The PDK used here is ASAP7 with modified .lib files: the timing, capacitance and power values were changed, while the .lef, .gds and wire RC files are unchanged. All results below are for the modified .lib, and differ from what the original PDK gives.

### config.mk
export PLATFORM = asap7
export DESIGN_NAME = neuron_driver
export DESIGN_NICKNAME = d
export VERILOG_FILES = /design/src/rtl/neuron_driver.sv
export SDC_FILE = /design/constraint.sdc
export NUM_CORES = 1
export LEC_CHECK = 0
export BC_NLDM_LIB_FILES = /design/modified/asap7sc7p5t_AO_RVT_FF_nldm_211120.lib /design/modified/asap7sc7p5t_INVBUF_RVT_FF_nldm_220122.lib /design/modified/asap7sc7p5t_OA_RVT_FF_nldm_211120.lib /design/modified/asap7sc7p5t_SIMPLE_RVT_FF_nldm_211120.lib /design/modified/asap7sc7p5t_SEQ_RVT_FF_nldm_220123.lib
export BUFFER_PORTS_ARGS = -buffer_cell BUFx2_ASAP7_75t_R
export CORE_MARGIN = 1
export CORE_UTILIZATION = 31
export CORNER = BC
export DETAILED_ROUTE_END_ITERATION = 12
export GPL_ROUTABILITY_DRIVEN = 0
export GPL_TIMING_DRIVEN = 0
export HOLD_SLACK_MARGIN = 5.0
export SLEW_MARGIN = 40
export SYNTH_ARGS = -nofsm -noshare
export SYNTH_HDL_FRONTEND = slang
export SYNTH_SLANG_ARGS = --single-unit
### constraint.sdc
# times in ps, capacitances in fF
create_clock -name clk -period 446 [get_ports clk]
set_input_delay 89.2 -clock clk [delete_from_list [all_inputs] [get_ports clk]]
set_output_delay 89.2 -clock clk [all_outputs]
set_load 1 [all_outputs]
### src/rtl/neuron_driver.sv
// Ready/valid front end for a fixed-latency ReLU neuron: input FIFO, credit-based issue, result FIFO.
// Define NEURON_DRV_SELFCHECK_EN to add a shadow model that flags mismatching neuron outputs on err.
module neuron_driver #(
  parameter int unsigned IDEPTH  = 4,
  parameter int unsigned RDEPTH  = 4,
  parameter int unsigned LATENCY = 3
) (
  input  logic               clk,
  input  logic               rst_n,
  input  logic               run,
  input  logic               ld_valid,
  output logic               ld_ready,
  input  logic signed [7:0]  ld_x,
  input  logic signed [7:0]  ld_w,
  input  logic signed [7:0]  ld_bias,
  output logic signed [7:0]  n_x,
  output logic signed [7:0]  n_w,
  output logic signed [7:0]  n_bias,
  input  logic signed [17:0] n_y,
  output logic               res_valid,
  input  logic               res_ready,
  output logic signed [17:0] res_data,
  output logic               busy,
  output logic               done,
  output logic               err
);
  localparam int unsigned IAW = $clog2(IDEPTH);
  localparam int unsigned RAW = $clog2(RDEPTH);
  localparam int unsigned CW  = $clog2(RDEPTH + 1);

  typedef enum logic [1:0] {StIdle, StIssue, StDrain} state_e;
  state_e state_q;

  logic [23:0]        in_mem [IDEPTH];
  logic [IAW:0]       in_wptr_q, in_rptr_q;
  logic [23:0]        in_head;
  logic               in_empty, in_full, ld_fire;
  logic [17:0]        res_mem [RDEPTH];
  logic [RAW:0]       res_wptr_q, res_rptr_q;
  logic               res_empty, res_pop;
  logic [CW-1:0]      credits_q;
  logic [LATENCY-1:0] vld_q;
  logic               issue, capture;

  assign in_empty  = (in_wptr_q == in_rptr_q);
  assign in_full   = (in_wptr_q[IAW] != in_rptr_q[IAW]) &&
                     (in_wptr_q[IAW-1:0] == in_rptr_q[IAW-1:0]);
  // Held low while reset is asserted even though the FIFO is empty.
  assign ld_ready  = rst_n & ~in_full;
  assign ld_fire   = ld_valid & ld_ready;
  assign in_head   = in_mem[in_rptr_q[IAW-1:0]];

  assign res_empty = (res_wptr_q == res_rptr_q);
  assign res_valid = ~res_empty;
  assign res_data  = res_empty ? '0 : res_mem[res_rptr_q[RAW-1:0]];
  assign res_pop   = res_valid & res_ready;

  // Credits cover both stored and in-flight results, so a capture always finds space.
  assign issue   = (state_q == StIssue) & ~in_empty & (credits_q < CW'(RDEPTH));
  assign capture = vld_q[LATENCY-1];

  always_ff @(posedge clk) begin
    if (ld_fire) in_mem[in_wptr_q[IAW-1:0]] <= {ld_x, ld_w, ld_bias};
    if (capture) res_mem[res_wptr_q[RAW-1:0]] <= n_y;
  end

  always_ff @(posedge clk or negedge rst_n) begin
    if (!rst_n) begin
      in_wptr_q  <= '0;
      in_rptr_q  <= '0;
      res_wptr_q <= '0;
      res_rptr_q <= '0;
      credits_q  <= '0;
      vld_q      <= '0;
      n_x        <= '0;
      n_w        <= '0;
      n_bias     <= '0;
    end else begin
      if (ld_fire) in_wptr_q  <= in_wptr_q + 1'b1;
      if (issue)   in_rptr_q  <= in_rptr_q + 1'b1;
      if (capture) res_wptr_q <= res_wptr_q + 1'b1;
      if (res_pop) res_rptr_q <= res_rptr_q + 1'b1;
      credits_q <= credits_q + CW'(issue) - CW'(res_pop);
      vld_q     <= (vld_q << 1) | LATENCY'(issue);
      if (issue) begin
        n_x    <= in_head[23:16];
        n_w    <= in_head[15:8];
        n_bias <= in_head[7:0];
      end else begin
        n_x    <= '0;
        n_w    <= '0;
        n_bias <= '0;
      end
    end
  end

  always_ff @(posedge clk or negedge rst_n) begin
    if (!rst_n) begin
      state_q <= StIdle;
      busy    <= 1'b0;
      done    <= 1'b0;
    end else begin
      done <= 1'b0;
      unique case (state_q)
        StIdle: begin
          if (run) begin
            state_q <= StIssue;
            busy    <= 1'b1;
          end
        end
        StIssue: begin
          if (!run) state_q <= StDrain;
        end
        StDrain: begin
          if (run) begin
            state_q <= StIssue;
          end else if (vld_q == '0) begin
            state_q <= StIdle;
            busy    <= 1'b0;
            done    <= 1'b1;
          end
        end
        default: state_q <= StIdle;
      endcase
    end
  end

`ifdef NEURON_DRV_SELFCHECK_EN
  logic signed [7:0]  hx, hw, hb;
  logic signed [15:0] prod;
  logic signed [16:0] sum;
  logic [17:0]        exp_now;
  logic [17:0]        exp_q [LATENCY];

  always_comb begin
    hx      = in_head[23:16];
    hw      = in_head[15:8];
    hb      = in_head[7:0];
    prod    = hx * hw;
    sum     = {prod[15], prod} + {{9{hb[7]}}, hb};
    exp_now = sum[16] ? 18'd0 : {1'b0, sum};
  end

  // Expected values ride alongside vld_q; only entries with a valid bit are ever compared.
  always_ff @(posedge clk) begin
    exp_q[0] <= exp_now;
    for (int i = 1; i < int'(LATENCY); i++) exp_q[i] <= exp_q[i-1];
  end

  always_ff @(posedge clk or negedge rst_n) begin
    if (!rst_n) err <= 1'b0;
    else if (capture && (n_y != exp_q[LATENCY-1])) err <= 1'b1;
  end
`else
  assign err = 1'b0;
`endif

endmodule

### asap7_excerpts/config.mk
# Some lines of asap7/config.mk
# The design's config.mk overrides what is set with ?=.
export DONT_USE_CELLS          = *x1p*_ASAP7* *xp*_ASAP7*
export DONT_USE_CELLS          += SDF* ICG*
export MIN_ROUTING_LAYER       ?= M2
export MIN_CLK_ROUTING_LAYER   ?= M4
export MAX_ROUTING_LAYER       ?= M7
### asap7_excerpts/tech.lef
# Some lines of asap7/lef/asap7_tech_1x_201209.lef
LAYER M1
  TYPE ROUTING ;
  DIRECTION VERTICAL ;
  PITCH 0.036 ;
  WIDTH 0.018 ;
END M1
LAYER M2
  TYPE ROUTING ;
  DIRECTION HORIZONTAL ;
  WIDTH 0.018 ;
  PITCH 0.045 0.036 ;
END M2
LAYER M3
  TYPE ROUTING ;
  DIRECTION VERTICAL ;
  PITCH 0.036 ;
  WIDTH 0.018 ;
END M3
LAYER M4
  TYPE ROUTING ;
  DIRECTION HORIZONTAL ;
  PITCH 0.048 ;
  WIDTH 0.024 ;
END M4
LAYER M5
  TYPE ROUTING ;
  DIRECTION VERTICAL ;
  PITCH 0.048 ;
  WIDTH 0.024 ;
END M5
LAYER M6
  TYPE ROUTING ;
  DIRECTION HORIZONTAL ;
  PITCH 0.064 ;
  WIDTH 0.032 ;
END M6
LAYER M7
  TYPE ROUTING ;
  DIRECTION VERTICAL ;
  PITCH 0.064 ;
  WIDTH 0.032 ;
  TYPE ROUTING ;
  DIRECTION VERTICAL ;
END M7
# Some lines of asap7/lef/asap7sc7p5t_28_R_1x_220121a.lef
SITE asap7sc7p5t
  CLASS CORE ;
  SIZE 0.054 BY 0.270 ;
END asap7sc7p5t
### asap7_excerpts/setRC.tcl
# Some lines of asap7/setRC.tcl
# Resistance in kohm and capacitance in fF, per um of wire. Final timing uses extracted values instead.
set_layer_rc -layer M2 -resistance 4.62311E-02 -capacitance 1.84542E-01
set_layer_rc -layer M3 -resistance 3.63251E-02 -capacitance 1.53955E-01
set_layer_rc -layer M4 -resistance 2.03083E-02 -capacitance 1.89434E-01
set_layer_rc -layer M5 -resistance 1.93005E-02 -capacitance 1.71593E-01
set_layer_rc -layer M6 -resistance 1.18619E-02 -capacitance 1.76146E-01
set_layer_rc -layer M7 -resistance 1.25311E-02 -capacitance 1.47030E-01
set_wire_rc -signal -resistance 3.23151E-02 -capacitance 1.73323E-01
set_wire_rc -clock -resistance 5.13971E-02 -capacitance 1.44549E-01
### asap7_excerpts/modified/cells.lib
/* modified .lib (not the original values) */
/* Excerpt of the modified library that the flow read. It holds, for a selection of cell families,
   the type with the most instances after synthesis (run 1). It also covers part of the worst setup
   path after synthesis (run 1). Delay tables are given for some arcs of that path, cut to the rows
   and columns near its slews and loads. Of an arc's conditions, only those that set its delay on
   the path are kept. Further tables are examples, with their first few index points only. Units and
   nominal conditions, the same in each file, are given once. Everything else is left out. */
/* /design/modified/asap7sc7p5t_AO_RVT_FF_nldm_211120.lib (modified) */
library (asap7sc7p5t_AO_RVT_FF_nldm_211120) {
  delay_model : table_lookup;
  capacitive_load_unit (1,ff);
  leakage_power_unit : "1pW";
  time_unit : "1ps";
  voltage_unit : "1V";
  input_threshold_pct_fall : 50;
  input_threshold_pct_rise : 50;
  nom_voltage : 0.77;
  output_threshold_pct_fall : 50;
  output_threshold_pct_rise : 50;
  slew_lower_threshold_pct_fall : 10;
  slew_lower_threshold_pct_rise : 10;
  slew_upper_threshold_pct_fall : 90;
  slew_upper_threshold_pct_rise : 90;
  lu_table_template (delay_template_7x7_x1) {
    variable_1 : input_net_transition;
    variable_2 : total_output_net_capacitance;
  }
  power_lut_template (power_template_7x7_x1) {
    variable_1 : input_transition_time;
    variable_2 : total_output_net_capacitance;
  }
  cell (AO21x1_ASAP7_75t_R) {
    area : 0.08748;
    leakage_power () {
      value : 127.944;
    }
    pin (Y) {
      direction : output;
      function : "(A1 * A2) + (B)";
      max_capacitance : 46.08;
      timing () {
        related_pin : "A1";
        timing_sense : positive_unate;
        timing_type : combinational;
        cell_rise (delay_template_7x7_x1) {
          index_1 ("5, 10");
          index_2 ("0.72, 1.44, 2.88");
          values ( \
            "13.7822, 16.3247, 20.8787", \
            "14.7635, 17.3102, 21.8581" \
          );
        }
      }
      internal_power () {
        related_pin : "B";
        when : "(!A1 * !A2)";
        rise_power (power_template_7x7_x1) {
          index_1 ("5, 10, 20");
          index_2 ("0.72, 1.44, 2.88");
          values ( \
            "0.0697553, 0.0730369, 0.0758828", \
            "0.0664059, 0.0691062, 0.0720518", \
            "0.0644448, 0.0668926, 0.0700034" \
          );
        }
      }
    }
    pin (A1) {
      direction : input;
      capacitance : 0.725409;
    }
    pin (A2) {
      direction : input;
      capacitance : 0.741982;
    }
    pin (B) {
      direction : input;
      capacitance : 0.742322;
    }
  }
}
/* /design/modified/asap7sc7p5t_INVBUF_RVT_FF_nldm_220122.lib (modified) */
library (asap7sc7p5t_INVBUF_RVT_FF_nldm_211120) {
  lu_table_template (delay_template_7x7_x1) {
    variable_1 : input_net_transition;
    variable_2 : total_output_net_capacitance;
  }
  cell (BUFx2_ASAP7_75t_R) {
    area : 0.0729;
    leakage_power () {
      value : 86.1088;
    }
    pin (Y) {
      direction : output;
      function : "A";
      max_capacitance : 92.16;
      timing () {
        related_pin : "A";
        timing_sense : positive_unate;
        timing_type : combinational;
        cell_rise (delay_template_7x7_x1) {
          index_1 ("10, 20");
          index_2 ("2.88, 5.76, 11.52");
          values ( \
            "23.021, 28.684, 39.3909", \
            "26.7723, 32.4209, 43.1262" \
          );
        }
      }
    }
    pin (A) {
      direction : input;
      capacitance : 0.588583;
    }
  }
  cell (INVx1_ASAP7_75t_R) {
    area : 0.04374;
    leakage_power () {
      value : 34.5732;
    }
    pin (Y) {
      direction : output;
      function : "!A";
      max_capacitance : 46.08;
      timing () {
        related_pin : "A";
        timing_sense : negative_unate;
        timing_type : combinational;
        cell_rise (delay_template_7x7_x1) {
          index_1 ("5, 10");
          index_2 ("0.72, 1.44");
          values ( \
            "8.33986, 11.511", \
            "10.7132, 14.2113" \
          );
        }
      }
    }
    pin (A) {
      direction : input;
      capacitance : 0.950365;
    }
  }
}
/* /design/modified/asap7sc7p5t_OA_RVT_FF_nldm_211120.lib (modified) */
library (asap7sc7p5t_OA_RVT_FF_nldm_211120) {
  lu_table_template (delay_template_7x7_x1) {
    variable_1 : input_net_transition;
    variable_2 : total_output_net_capacitance;
  }
  cell (OA211x2_ASAP7_75t_R) {
    area : 0.11664;
    leakage_power () {
      value : 199.963;
    }
    pin (Y) {
      direction : output;
      function : "(A1 * B * C) + (A2 * B * C)";
      max_capacitance : 92.16;
    }
    pin (A1) {
      direction : input;
      capacitance : 0.530343;
    }
    pin (A2) {
      direction : input;
      capacitance : 0.559011;
    }
    pin (B) {
      direction : input;
      capacitance : 0.428277;
    }
    pin (C) {
      direction : input;
      capacitance : 0.438316;
    }
  }
  cell (OA21x2_ASAP7_75t_R) {
    area : 0.10206;
    pin (Y) {
      direction : output;
      function : "(A1 * B) + (A2 * B)";
      max_capacitance : 92.16;
      timing () {
        related_pin : "B";
        timing_sense : positive_unate;
        timing_type : combinational;
        when : "(A1 * A2)";
        cell_fall (delay_template_7x7_x1) {
          index_1 ("20, 40, 80");
          index_2 ("1.44, 2.88");
          values ( \
            "16.6769, 18.7095", \
            "21.1023, 23.2232", \
            "27.2604, 29.5486" \
          );
        }
      }
    }
    pin (A1) {
      direction : input;
      capacitance : 0.60599;
    }
    pin (A2) {
      direction : input;
      capacitance : 0.63552;
    }
    pin (B) {
      direction : input;
      capacitance : 0.623595;
    }
  }
}
/* /design/modified/asap7sc7p5t_SIMPLE_RVT_FF_nldm_211120.lib (modified) */
library (asap7sc7p5t_SIMPLE_RVT_FF_nldm_250407) {
  lu_table_template (delay_template_7x7) {
    variable_1 : input_net_transition;
    variable_2 : total_output_net_capacitance;
  }
  power_lut_template (power_template_7x7) {
    variable_1 : input_transition_time;
    variable_2 : total_output_net_capacitance;
  }
  cell (AND3x1_ASAP7_75t_R) {
    area : 0.08748;
    cell_leakage_power : 113.489;
    leakage_power () {
      value : 113.489;
    }
    pin (Y) {
      direction : output;
      function : "(A * B * C)";
      max_capacitance : 46.08;
      timing () {
        related_pin : "A";
        timing_sense : positive_unate;
        timing_type : combinational;
        cell_rise (delay_template_7x7) {
          index_1 ("5, 10, 20");
          index_2 ("0.72, 1.44");
          values ( \
            "21.1654, 24.6053", \
            "22.8528, 26.2735", \
            "26.1975, 29.6362" \
          );
        }
      }
    }
    pin (A) {
      direction : input;
      capacitance : 0.666388;
    }
    pin (B) {
      direction : input;
      capacitance : 0.624696;
    }
    pin (C) {
      direction : input;
      capacitance : 0.658325;
    }
  }
  cell (FAx1_ASAP7_75t_R) {
    area : 0.20412;
    cell_leakage_power : 232.688;
    leakage_power () {
      value : 232.688;
    }
    pin (CON) {
      direction : output;
      function : "(!A * !B) + (!A * !CI) + (!B * !CI)";
      max_capacitance : 46.08;
      timing () {
        related_pin : "A";
        timing_sense : negative_unate;
        timing_type : combinational;
        cell_rise (delay_template_7x7) {
          index_1 ("5, 10");
          index_2 ("0.72, 1.44, 2.88");
          values ( \
            "14.0461, 17.826, 25.3027", \
            "15.4004, 19.193, 26.6919" \
          );
        }
      }
    }
    pin (SN) {
      direction : output;
      function : "(A * B * !CI) + (A * !B * CI) + (!A * B * CI) + (!A * !B * !CI)";
      max_capacitance : 46.08;
    }
    pin (A) {
      direction : input;
      capacitance : 2.28847;
    }
    pin (B) {
      direction : input;
      capacitance : 2.51102;
    }
    pin (CI) {
      direction : input;
      capacitance : 1.84944;
    }
  }
  cell (NAND2x1_ASAP7_75t_R) {
    area : 0.08748;
    cell_leakage_power : 89.818;
    leakage_power () {
      value : 89.818;
    }
    pin (Y) {
      direction : output;
      function : "(!A) + (!B)";
      max_capacitance : 46.08;
      timing () {
        related_pin : "A";
        timing_sense : negative_unate;
        timing_type : combinational;
        cell_rise (delay_template_7x7) {
          index_1 ("5, 10");
          index_2 ("0.72, 1.44, 2.88");
          values ( \
            "9.38348, 11.8062, 16.5157", \
            "11.3667, 13.8039, 18.5454" \
          );
        }
      }
    }
    pin (A) {
      direction : input;
      capacitance : 0.971082;
    }
    pin (B) {
      direction : input;
      capacitance : 0.972495;
    }
  }
  cell (NOR2x1_ASAP7_75t_R) {
    area : 0.08748;
    cell_leakage_power : 57.3411;
    leakage_power () {
      value : 57.3411;
    }
    pin (Y) {
      direction : output;
      function : "(!A * !B)";
      max_capacitance : 46.08;
      timing () {
        related_pin : "A";
        timing_sense : negative_unate;
        timing_type : combinational;
        cell_rise (delay_template_7x7) {
          index_1 ("5, 10, 20");
          index_2 ("0.72, 1.44");
          values ( \
            "10.9144, 13.9532", \
            "12.8749, 16.0107", \
            "15.4006, 19.1393" \
          );
        }
      }
      internal_power () {
        related_pin : "B";
        rise_power (power_template_7x7) {
          index_1 ("5, 10, 20");
          index_2 ("0.72, 1.44");
          values ( \
            "0.611916, 0.626057", \
            "0.596193, 0.607921", \
            "0.593415, 0.599365" \
          );
        }
      }
    }
    pin (A) {
      direction : input;
      capacitance : 1.31822;
    }
    pin (B) {
      direction : input;
      capacitance : 1.33607;
    }
  }
  cell (OR3x1_ASAP7_75t_R) {
    area : 0.08748;
    cell_leakage_power : 105.57;
    leakage_power () {
      value : 105.57;
    }
    pin (Y) {
      direction : output;
      function : "(A) + (B) + (C)";
      max_capacitance : 46.08;
      timing () {
        related_pin : "B";
        timing_sense : positive_unate;
        timing_type : combinational;
        cell_fall (delay_template_7x7) {
          index_1 ("5, 10, 20");
          index_2 ("1.44, 2.88");
          values ( \
            "31.8008, 38.018", \
            "33.3356, 39.5451", \
            "36.5445, 42.7673" \
          );
        }
      }
    }
    pin (A) {
      direction : input;
      capacitance : 0.823656;
    }
    pin (B) {
      direction : input;
      capacitance : 0.772616;
    }
    pin (C) {
      direction : input;
      capacitance : 0.814298;
    }
  }
  cell (TIEHIx1_ASAP7_75t_R) {
    area : 0.04374;
    cell_leakage_power : 1.24538;
    leakage_power () {
      value : 1.24538;
    }
    pin (H) {
      direction : output;
      function : "1";
    }
  }
  cell (XOR2x2_ASAP7_75t_R) {
    area : 0.16038;
    cell_leakage_power : 252.352;
    leakage_power () {
      value : 252.352;
    }
    pin (Y) {
      direction : output;
      function : "(A * !B) + (!A * B)";
      max_capacitance : 92.16;
      timing () {
        related_pin : "A";
        timing_sense : non_unate;
        timing_type : combinational;
        cell_fall (delay_template_7x7) {
          index_1 ("10, 20, 40");
          index_2 ("1.44, 2.88, 5.76");
          values ( \
            "23.5301, 26.5176, 31.4304", \
            "27.226, 30.1977, 35.1072", \
            "33.4786, 36.542, 41.5318" \
          );
        }
      }
    }
    pin (A) {
      direction : input;
      capacitance : 1.15516;
    }
    pin (B) {
      direction : input;
      capacitance : 1.25482;
    }
  }
}
/* /design/modified/asap7sc7p5t_SEQ_RVT_FF_nldm_220123.lib (modified) */
library (asap7sc7p5t_SEQ_RVT_FF_nldm_220123) {
  lu_table_template (delay_template_7x7) {
    variable_1 : input_net_transition;
    variable_2 : total_output_net_capacitance;
  }
  power_lut_template (passive_power_template_7x1) {
    variable_1 : input_transition_time;
  }
  cell (DFFASRHQNx1_ASAP7_75t_R) {
    area : 0.37908;
    pin (QN) {
      direction : output;
      function : "IQN";
      max_capacitance : 46.08;
      timing () {
        related_pin : "CLK";
        timing_sense : non_unate;
        timing_type : rising_edge;
        cell_rise (delay_template_7x7) {
          index_1 ("5, 10, 20");
          index_2 ("0.72, 1.44, 2.88");
          values ( \
            "32.5106, 35.6187, 40.7488", \
            "33.8439, 36.9609, 42.0934", \
            "36.2268, 39.3441, 44.4762" \
          );
        }
      }
    }
    pin (CLK) {
      direction : input;
      capacitance : 0.689318;
    }
    pin (D) {
      direction : input;
      capacitance : 0.854098;
    }
    pin (RESETN) {
      direction : input;
      capacitance : 1.09999;
    }
    pin (SETN) {
      direction : input;
      capacitance : 1.59531;
    }
    ff (IQN,IQNN) {
      clear : "!SETN";
      clocked_on : "CLK";
      next_state : "!D";
      preset : "!RESETN";
    }
  }
  cell (DFFHQNx1_ASAP7_75t_R) {
    area : 0.2916;
    leakage_power () {
      value : 287.833;
    }
    pin (QN) {
      direction : output;
      function : "IQN";
      max_capacitance : 46.08;
    }
    pin (CLK) {
      direction : input;
      capacitance : 0.715154;
      internal_power () {
        when : "(!D * !QN)";
        fall_power (passive_power_template_7x1) {
          index_1 ("5, 10");
          values ( \
            "0.445262, 0.441668" \
          );
        }
      }
    }
    pin (D) {
      direction : input;
      capacitance : 0.851249;
    }
    ff (IQN,IQNN) {
      clocked_on : "CLK";
      next_state : "!D";
    }
  }
}
The following results are with the modified .lib, not the original.
=== After elaboration in Yosys (flattened, before gate mapping) ===
Memory sizes are Yosys's and may differ from the RTL's.
Index checks and enable logic that the tools add are counted.

* Order comparisons: 1
* $add $sub $neg: 6
* Bitwise gates (word level): 9
* Reductions and logical operators: 6
* Muxes and demuxes: 20
* Eq/ne operators: 11

{| class="wikitable"
|+ Operators by type and width
! cell !! count
|-
| $mux W8 || 3
|-
| $mux W18 || 1
|-
| $add A3 B1 Y3 const B || 4
|-
| $mux W1 || 10
|-
| $mux W2 || 4
|-
| $ne A2 B2 Y1 const B || 4
|-
| $eq A3 B3 Y1 || 2
|-
| $pmux W2 S3 || 1
|-
| $and A1 B1 Y1 || 5
|-
| $reduce_and A4 Y1 || 1
|-
| $add A3 B1 Y3 || 1
|-
| $logic_not A3 Y1 || 1
|-
| $lt A3 B3 Y1 const B || 1
|-
| $ne A3 B3 Y1 const B || 1
|-
| $not A1 Y1 || 3
|-
| $or A3 B1 Y3 || 1
|-
| $reduce_and A3 Y1 || 1
|-
| $sub A3 B1 Y3 || 1
|-
| $eq A2 B1 Y1 const B || 1
|-
| $eq A2 B2 Y1 || 1
|-
| $eq A2 B2 Y1 const B || 1
|-
| $logic_not A2 Y1 || 1
|-
| $pmux W1 S2 || 1
|-
| $reduce_bool A2 Y1 || 1
|-
| 2 further kinds || 2
|}

* Bits in writable memories: 168
* Memories: 2
* Flip-flop bits (word level): 46
* Input port bits: 47
* Output and inout bits: 47

{| class="wikitable"
|+ Memories
! memory !! depth !! bits a word !! rd ports !! clocked after Yosys merged registers in !! wr ports !! line !! RTL
|-
| in_mem || 4 || 24 || 1 || 0 || 1 || 34 || <nowiki>logic [23:0] in_mem [IDEPTH];</nowiki>
|-
| res_mem || 4 || 18 || 1 || 0 || 1 || 38 || <nowiki>logic [17:0] res_mem [RDEPTH];</nowiki>
|}

=== Logic depth before layout (Yosys ltp) ===
Gate-level depths: netlist (run 1).

* Depth after elaboration: 7
* Gate-level depth with buffers: 8

=== Least setup slack after synthesis (run 1) ===
Ideal clock, no wire load.

* Path type: reg-to-output
* Start point: register res_wptr_q[0]
* End point: output port res_data[10]
* Slack: 145.6 ps
* Cell stages (with the launch flop): 7
* Arrival: 211.2 ps
* Buffers on the path: 3
* Required time: 356.8 ps
* Cell sequence: DFFASRHQNx1 > BUFx2 > XOR2x2 > OR3x1 > BUFx2 > BUFx2 > OA21x2

* Cells in the longest elaborated chain, start to end: 2

{| class="wikitable"
|+ Ends and longest elaborated chain
! item !! line !! RTL
|-
| start: declaration || 39 || <nowiki>logic [RAW:0] res_wptr_q, res_rptr_q;</nowiki>
|-
| start signal: assignment || 81 || <nowiki>if (capture) res_wptr_q <= res_wptr_q + 1'b1;</nowiki>
|-
| $eq A3 B3 Y1 || 53 || <nowiki>assign res_empty = (res_wptr_q == res_rptr_q);</nowiki>
|-
| $mux W18 || 55 || <nowiki>assign res_data = res_empty ? '0 : res_mem[res_rptr_q[RAW-1:0]];</nowiki>
|-
| end: declaration || 22 || <nowiki>output logic signed [17:0] res_data,</nowiki>
|}

No other way between the ends.

=== Final worst setup path (run 1) ===
* Start point: register res_wptr_q[0]
* End point: output port res_data[11]

Same word-level chain as after synthesis.

=== Use of the excerpt's cells after synthesis (run 1) ===
{| class="wikitable"
|+ Instances and area
! library cell !! count !! area of all instances (um^2)
|-
| DFFHQNx1 || 168 || 48.989
|-
| NOR2x1 || 149 || 13.035
|-
| INVx1 || 125 || 5.468
|-
| AO21x1 || 112 || 9.798
|-
| NAND2x1 || 108 || 9.448
|-
| OA211x2 || 84 || 9.798
|-
| OA21x2 || 66 || 6.736
|-
| DFFASRHQNx1 || 46 || 17.438
|-
| BUFx2 || 46 || 3.353
|-
| XOR2x2 || 9 || 1.443
|-
| AND3x1 || 7 || 0.612
|-
| OR3x1 || 4 || 0.350
|-
| FAx1 || 1 || 0.204
|-
| TIEHIx1 || 1 || 0.044
|-
| types not in the excerpt (16) || 91 || 12.058
|-
| total || 1017 || 138.772
|}

=== Worst setup path after synthesis (run 1), arc by arc ===
Ideal clock, no wire load.

* Path type: reg-to-output
* Clock arrival at the launching flip-flop: 0.0 ps

{| class="wikitable"
|+ Arc by arc
! library cell !! pins !! transitions !! input slew (ps) !! fanout !! load (fF) !! arc delay (ps) !! arrival at the output (ps)
|-
| DFFASRHQNx1 || CLK -> QN || rise -> rise || 0.0 || 1 || 0.59 || 30.6 || 30.6
|-
| BUFx2 || A -> Y || rise -> rise || 11.0 || 6 || 5.28 || 28.1 || 58.7
|-
| XOR2x2 || A -> Y || rise -> fall || 25.7 || 1 || 0.77 || 27.6 || 86.3
|-
| OR3x1 || B -> Y || fall -> fall || 8.3 || 3 || 2.15 || 35.9 || 122.2
|-
| BUFx2 || A -> Y || fall -> fall || 22.6 || 10 || 6.14 || 34.9 || 157.1
|-
| BUFx2 || A -> Y || fall -> fall || 25.4 || 10 || 6.55 || 36.5 || 193.6
|-
| OA21x2 || B -> Y || fall -> fall || 26.9 || 1 || 1.00 || 17.6 || 211.2
|}

* Arrival: 211.2 ps
* Required time: 356.8 ps
* Slack: 145.6 ps

The following results are with the modified .lib, not the original.
==> metrics, run 1 <==
status finished, final reports clean; Synth Cell Area 139 um2; wire per inst approximately 2.2 um; via count of the routed design approximately 9200; Clock Skew 9.50 ps; placed cells 1312; fin cells 1408; most frequent cells in the layout BUFx2, DFFHQNx1, NOR2x1; register area around 66 um2; clock buffer count from CTS 29; vias in the first global route 8607; Slew headroom 0.703; Tot GR Track Use 0.0682; core region area roughly 440 um2; type of the worst setup path reg -> out; Period minus WS final 417 ps; Crit path required time 357 ps; syn_area_per_cell ~0.14 um2; number of setup buffers added after CTS 0; ant diodes 0; pin count of the biggest net entering global routing 20; sw frac 0.435; commonest non-fill, non-tap cell in the layout BUFx2; Final ANT Viol Nets 0; Fill cells 2174; IR Drop Worst-Case VDD 0.00661 V; worst path arrival time 328 ps; Synth Warn # 1; RSZ-0062 raised after global routing false; Max FO, Critical Path 19; clock-pin slew on the worst setup and hold paths 19 ps; final slew viol count 0; DIE WIDTH 23.2 um; Cell Pwr Density 20500 mW/mm2; setup TNS 0 ps; GRT Residual Overflow 0; Post-Syn Instances around 1000; Clock Path Buffers 3; sequential fraction of the synthesis area 0.479; Rows 78; Die H about 23 um; Comb power frac 0.496; global-route wire length before repair 4650 um; CTS tree built; Layout Utilization 0.367; multi-input combinational cell area 59.5 um2; Hold WS 12.3 ps; Clock Latency Late Sink 113 ps; Leak around 0.14 uW; Starting DRT DRC Count roughly 210; Clk Tree Root Cell BUFx4; drt total wl 3030 um; Startpoint Class flop; internal power 1890 uW; Crit path top cell by count BUFx2; cell chain of the critical path BUFx2, XOR2x2, OR3x1, BUFx3, OA21x2, BUFx2; post-synthesis register bit count 214; DRC viols 0; final setup fails 0; Via density around 6.5; HP Class in -> reg; Post-synth ARST share 0.215; Yosys cell types 30; Critical Path Sink Type output pin; share of cells above drive strength 1 0.379; CP bufs+invs 3; FMAX 2.40 GHz; detailed-router iteration count before antenna repair 4; total power 3350 uW; measured slew at the worst slew-check pin 95.2 ps; clock group share of total power 0.179; ys flop type DFFHQNx1; final hold viol count 0; nets 1279; CP max stage delay around 42 ps; # port buffers just over 90; Die ar. 536 um2; HPWL Detailed 2040 um; Max Cap Violations 0; CP max stage cell BUFx3; fin crit share 0.935; initial cell density of the core 0.312; # IOs 94; Crit path max-delay family buffers and inverters; clock sinks 214; Sw Pwr 1460 uW; H-tree level count 1; Syn-to-layout area delta 17.7%; Seq pwr share 0.326
final cells by class:
type	count	share of cell area
Buffer	71	0.0445
Clock buffer	48	0.0441
Clock inverter	4	0.00134
Inverter	125	0.0335
Multi-Input combinational cell	604	0.364
Sequential cell	214	0.407
Tap cell	156	0.0279
Tie cell	47	0.0126
Timing Repair Buffer	139	0.0652
worst min-delay path: stages:
cell and delay (ps):
BUFx2 14, BUFx2 22, AOI21x1 9
sequential cells by signal, summed over array words and instances, names as in the netlist:
signal,cells
res_wptr_q,3
in_wptr_q,3
done,1
n_w,8
res_rptr_q,3
vld_q,3
in_rptr_q,3
in_mem,96
busy,1
n_x,8
state_q,2
res_mem,72
n_bias,8
credits_q,3
routing by layer:
layer | vias to the layer above | global-route usage | wire (um)
M7 | - | 0 | 0
M6 | 0 | 0 | 2
M5 | 2 | 0.0113 | 76
M4 | 86 | 0.0210 | 235
M3 | 366 | 0.138 | 1460
M2 | 5051 | 0.161 | 1260
M1 | 3663 | - | -
timing repair:
item	CTS	global route
hold endpoints to repair	147	0
resized for setup	0	1
setup endpoints to repair	10	8
hold buffers	45	0
power groups by stage:
stage | sequential, uW | clock [uW] | combinational, uW
global route | 1110 | 635 | 1760
detailed placement | 1110 | 0 | 1660
floorplan | 1090 | 0 | 1390
finish | 1090 | 599 | 1660
global placement | 1110 | 0 | 1650
CTS | 1090 | 609 | 1680
cell usage after synthesis, types with 2 or more instances:
cell | number | area share
AO21x1 | 112 | 0.071
XNOR2x1 | 2 | 0.0025
OA21x2 | 66 | 0.049
BUFx6f | 12 | 0.013
BUFx3 | 5 | 0.0032
INVx1 | 125 | 0.039
OR3x1 | 4 | 0.0025
OA211x2 | 84 | 0.071
NAND2x1 | 108 | 0.068
AND2x2 | 6 | 0.0038
DFFHQNx1 | 168 | 0.35
BUFx12f | 5 | 0.0095
XOR2x2 | 9 | 0.010
BUFx2 | 46 | 0.024
DFFASRHQNx1 | 46 | 0.13
BUFx4f | 4 | 0.0034
AND5x2 | 4 | 0.0084
AND3x1 | 7 | 0.0044
NOR2x1 | 149 | 0.094
AO21x2 | 37 | 0.027
XNOR2x2 | 8 | 0.0092
AOI21x1 | 2 | 0.0017
final timing paths:
path	slack [ps]	cells after the start	start	to
min	12	3	run	state_q[1]
max in group asynchronous	368	4	rst_n	res_rptr_q[1]
min reg2reg	39	1	vld_q[1]	vld_q[2]
max	29	6	res_wptr_q[0]	res_data[11]
max reg2reg	166	8	in_wptr_q[1]	credits_q[2]
min in group asynchronous	14	3	rst_n	n_w[4]
kinds of logic (layout without fill, tap and decap cells):
family	Yosys count	in the layout	synth area share
compound gates	302	302	0.219
xor+xnor	19	19	0.0222
fa+ha+maj	1	1	0.00147
buf+inv	197	387	0.0921
flops	214	214	0.479
other cells	2	47	0.000630
simple gates	282	282	0.185
metrics by stage:
| stage | setup slack, ps | cell area, um2 |
|---|---|---|
| 2_1_floorplan | 146 | 141 |
| 3_3_place_gp | 7.64 | 152 |
| 3_5_place_dp | 96.9 | 153 |
| 5_1_grt | 11.1 | 163 |
| 6_report | 29.2 | 163 |
| 4_1_cts | 12.8 | 163 |
(Power assumes the default switching activity.)
==> inputs of run 2 (changes only) <==
CTS_BUF_LIST = BUFx2_ASAP7_75t_R   (was not set)
The following results are with the modified .lib, not the original.
==> metrics, run 2 (synthesis results as in run 1) <==
via count of the routed design 9291; vias in the first global route 8806; Critical Path Sink Type output pin; CTS tree built; Layout Utilization 0.364; measured slew at the worst slew-check pin 95.4 ps; FMAX 2.42 GHz; wire per inst 2.13 um; hold path depth 3; Tot GR Track Use 0.0697; cell chain of the critical path BUFx2, XOR2x2, OR3x1, BUFx3, OA21x2, BUFx2; Max Cap Violations 0; ant diodes 0; Cell Pwr Density 20000 mW/mm2; Fill cells 2194; fin cells 1439; H-tree level count 2; fin crit share 0.926; Clk Tree Root Cell BUFx2; RSZ-0062 raised after global routing false; multi-input combinational cell area ~59 um2; share of cells above drive strength 1 0.395; nets 1298; Die H ~23 um; setup TNS 0 ps; # port buffers 92; most frequent cells in the layout BUFx2, DFFHQNx1, NOR2x1; Final ANT Viol Nets 0; final slew viol count 0; HP Class in -> reg; Starting DRT DRC Count 182; Crit path max-delay family buffers and inverters; Startpoint Class flop; Clock Path Buffers 3; Crit path required time between 300 and 400 ps; # IOs 94; Clock Skew approximately 13 ps; Syn-to-layout area delta 16.6%; Slew headroom 0.702; placed cells 1312; Clock Latency Late Sink roughly 110 ps; status finished, final reports clean; worst path arrival time 324 ps; detailed-router iteration count before antenna repair 3; wl on M2 1250 um; drt total wl 3060 um; initial cell density of the core 0.312; HPWL Detailed slightly above 2000 um; global-route wire length before repair 4690 um; register area around 66 um2; Rows 78; Crit path top cell by count BUFx2; Hold WS approximately 23 ps; DIE WIDTH 23.2 um; CP bufs+invs 3; pin count of the biggest net entering global routing 20; Period minus WS final between 400 and 500 ps; final setup fails 0; core region area 445 um2; type of the worst setup path reg -> out; Leak 0.141 uW; DRC viols 0; M3 Routed Length 1460 um; Via density approximately 6.5; Die ar. around 540 um2; M4 routed WL about 270 um; number of setup buffers added after CTS 0; worst r2r path cells 8; clock buffer count from CTS 46; clock sinks 214; CP max stage delay 42 ps; CP max stage cell BUFx3; max FFs per register 96; GRT Residual Overflow 0; clock-pin slew on the worst setup and hold paths 30 ps; final hold viol count 0; Max FO, Critical Path 19; Critical Path Stages 6; commonest non-fill, non-tap cell in the layout BUFx2; IR Drop Worst-Case VDD between 0.005 and 0.006 V
==> run 2: changes by cell type in the layout (fill, tap and decap cells not counted), sizes merged <==
cell	previous run	this run
INV	129	132
BUF	258	286
==> run 2: metrics by stage <==
stage / setup WS (ps) / power, uW / cell area [um2]
after global placement: 7.64 / 2760 / 152
after CTS: 12.0 / 3260 / 162
after global routing: 7.55 / 3400 / 162
after floorplan: 146 / 2480 / 141
final: 33.0 / 3240 / 162
after detailed placement: 96.9 / 2770 / 153
==> run 2: final timing paths <==
check,from,to,slack (ps)
worst max-delay path,res_wptr_q[0],res_data[14],33
worst min-delay path,ld_w[4],in_mem[3][12],23
worst max register to register,in_wptr_q[0],credits_q[2],165
worst min register to register,vld_q[0],vld_q[1],37
max in group asynchronous,rst_n,res_wptr_q[2],347
min in group asynchronous,rst_n,n_w[4],31
==> run 2: metal layers <==
layer,GRT usage,share of wire,up-vias
M1,-,-,3713
M2,0.160,0.41,5064
M3,0.138,0.48,411
M4,0.0245,0.087,103
M5,0.0181,0.028,0
M6,0,0,0
M7,0,0,-
==> run 2: final cells by class <==
class | instances | share of cell area
plain buffers | 71 | 0.0449
tie cells | 47 | 0.0127
clock inverters | 7 | 0.00243
clock buffers | 74 | 0.0333
inverters | 125 | 0.0338
flip-flops and latches | 214 | 0.411
multi-input cells | 604 | 0.368
well taps | 156 | 0.0281
repair buffers | 141 | 0.0667
==> run 2: worst register-to-register path, delay by kind of cell, from the launching register on <==
kind                     cells  stage delay [ps]
AO/OA/AOI/OAI                1               20
XOR/XNOR                     2               57
adder cells (fa/ha/maj)      1               29
buffers and inverters        2               64
flip-flops                   1               40
AND/OR/NAND/NOR              2               50
==> run 2: timing repair <==
item,4_1_cts,5_1_grt
gates cloned,0,0
gates resized for setup,0,1
endpoints found under the hold margin,147,5
setup endpoints to repair,10,18
hold buffers,45,2
==> run 2: power by group <==
group	internal, uW	switching (uW)	total (uW)
clock	145	343	488
sequential	806	284	1090
combinational	814	847	1660
==> inputs of run 3 (changes only) <==
MAX_ROUTING_LAYER = M5   (was not set)
The following results are with the modified .lib, not the original.
==> metrics, run 3 (synthesis results as in run 1) <==
status finished, final reports clean; Hold Crit Start ld_w[4]; Final ANT Viol Nets 0; final hold viol count 0; fin crit share 0.925; commonest non-fill, non-tap cell in the layout BUFx2; post-route design area 162 um2; wire per inst 2.13 um; Max Cap Violations 0; M3 Routed Length between 1000 and 1500 um; worst path arrival time about 320 ps; Max FO, Critical Path 19; RSZ-0062 raised after global routing false; max FFs per register 96; H-tree level count 2; HP Class in -> reg; Die ar. 536 um2; Via density 6.48; Leak approximately 0.14 uW; Startpoint Class flop; Starting DRT DRC Count 225; Rows 78; clock-pin slew on the worst setup and hold paths about 29 ps; drt total wl 3070 um; Clock Path Buffers 3; R2R Path End credits_q[2]; clock sinks 214; clock buffer count from CTS 46; global-route wire length before repair 4690 um; final slew viol count 0; type of the worst setup path reg -> out; Period minus WS final slightly above 400 ps; measured slew at the worst slew-check pin roughly 94 ps; Clk Tree Root Cell BUFx2; IR Drop Worst-Case VDD between 0.005 and 0.006 V; # IOs 94; number of setup buffers added after CTS 0; detailed-router iteration count before antenna repair 3; Tot GR Track Use 0.0909; Die H 23.2 um; HPWL Detailed 2040 um; Slew headroom 0.706; Critical Path Sink Type output pin; setup TNS 0 ps; Worst R2R Start in_wptr_q[0]; final setup fails 0; DIE WIDTH 23.2 um; worst reg2reg setup slack 164 ps; DRC viols 0; pin count of the biggest net entering global routing 20; CTS tree built; wl on M2 1270 um; most frequent cells in the layout BUFx2, DFFHQNx1, NOR2x1; worst r2r path cells 8; Syn-to-layout area delta 16.6%; hold path depth 3; nets 1298; ant diodes 0; Cell Pwr Density approximately 20000 mW/mm2; # port buffers 92; via count of the routed design 9324; worst hold path endpoint in_mem[3][12]; Clock Latency Late Sink 111 ps; Clock Skew between 10 and 15 ps; initial cell density of the core 0.312; share of cells above drive strength 1 0.395; GRT Residual Overflow 0; core region area 445 um2; M4 routed WL 254 um; FMAX around 2.4 GHz; Post-DP Area 153 um2; vias in the first global route just under 9000; Crit path required time 357 ps
[run 3: cell counts in the layout (fill, tap and decap cells not counted)]
No cell type changed its count.
[run 3: critical path, cell delays in order, from the launching register on]
cell and delay, ps:
DFFASRHQNx1 37, BUFx2 29, XOR2x2 29, OR3x1 37, BUFx3 42, OA21x2 21
BUFx2 19
[run 3: layer usage]
metal / part of all wire / track usage
M7: 0 / -
M6: 0 / -
M5: 0.030 / 0.0190
M4: 0.083 / 0.0242
M3: 0.47 / 0.138
M2: 0.42 / 0.160
[run 3: final cells by class]
class                   instances  area [um2]
tie cells                      47        2.06
fillers                      2194         283
plain buffers                  71        7.26
clock inverters                 7       0.394
clock buffers                  74        5.39
repair buffers                141        10.8
multi-input cells             604        59.5
flip-flops and latches        214        66.4
inverters                     125        5.47
well taps                     156        4.55
[run 3: power by group]
part	total [uW]	internal, uW	switching (uW)
registers	1090	806	284
clock network	488	145	343
logic	1660	814	848
[run 3: metrics by stage]
step	utilization	hold WS (ps)	setup WS (ps)	cells	total power [uW]
6_report	0.364	22.8	33.6	1439	3240
5_1_grt	0.364	8.43	7.57	1439	3400
4_1_cts	0.364	8.17	11.9	1437	3260
3_5_place_dp	0.343	41.9	96.7	1312	2770
3_3_place_gp	0.342	41.1	7.50	1310	2760
2_1_floorplan	-	39.1	146	1062	2480
[run 3: worst max path at each step]
| stage | cells past startpoint | to | slack [ps] | from |
|---|---|---|---|---|
| 6_report | 6 | res_data[14] | 34 | res_wptr_q[0] |
| 5_1_grt | 6 | res_data[10] | 8 | res_wptr_q[0] |
| 4_1_cts | 6 | res_data[14] | 12 | res_wptr_q[0] |
| 3_5_place_dp | 7 | in_mem[0][6] | 97 | rst_n |
| 3_3_place_gp | 6 | in_mem[0][6] | 8 | rst_n |
| 2_1_floorplan | 6 | res_data[10] | 146 | res_wptr_q[0] |
[run 3: repair_timing]
item                                    CTS  global route
hold buffers                             45             2
hold endpoints to repair                147             5
cloned                                    0             0
resized for setup                         0             1
endpoints found under the setup margin   10            18
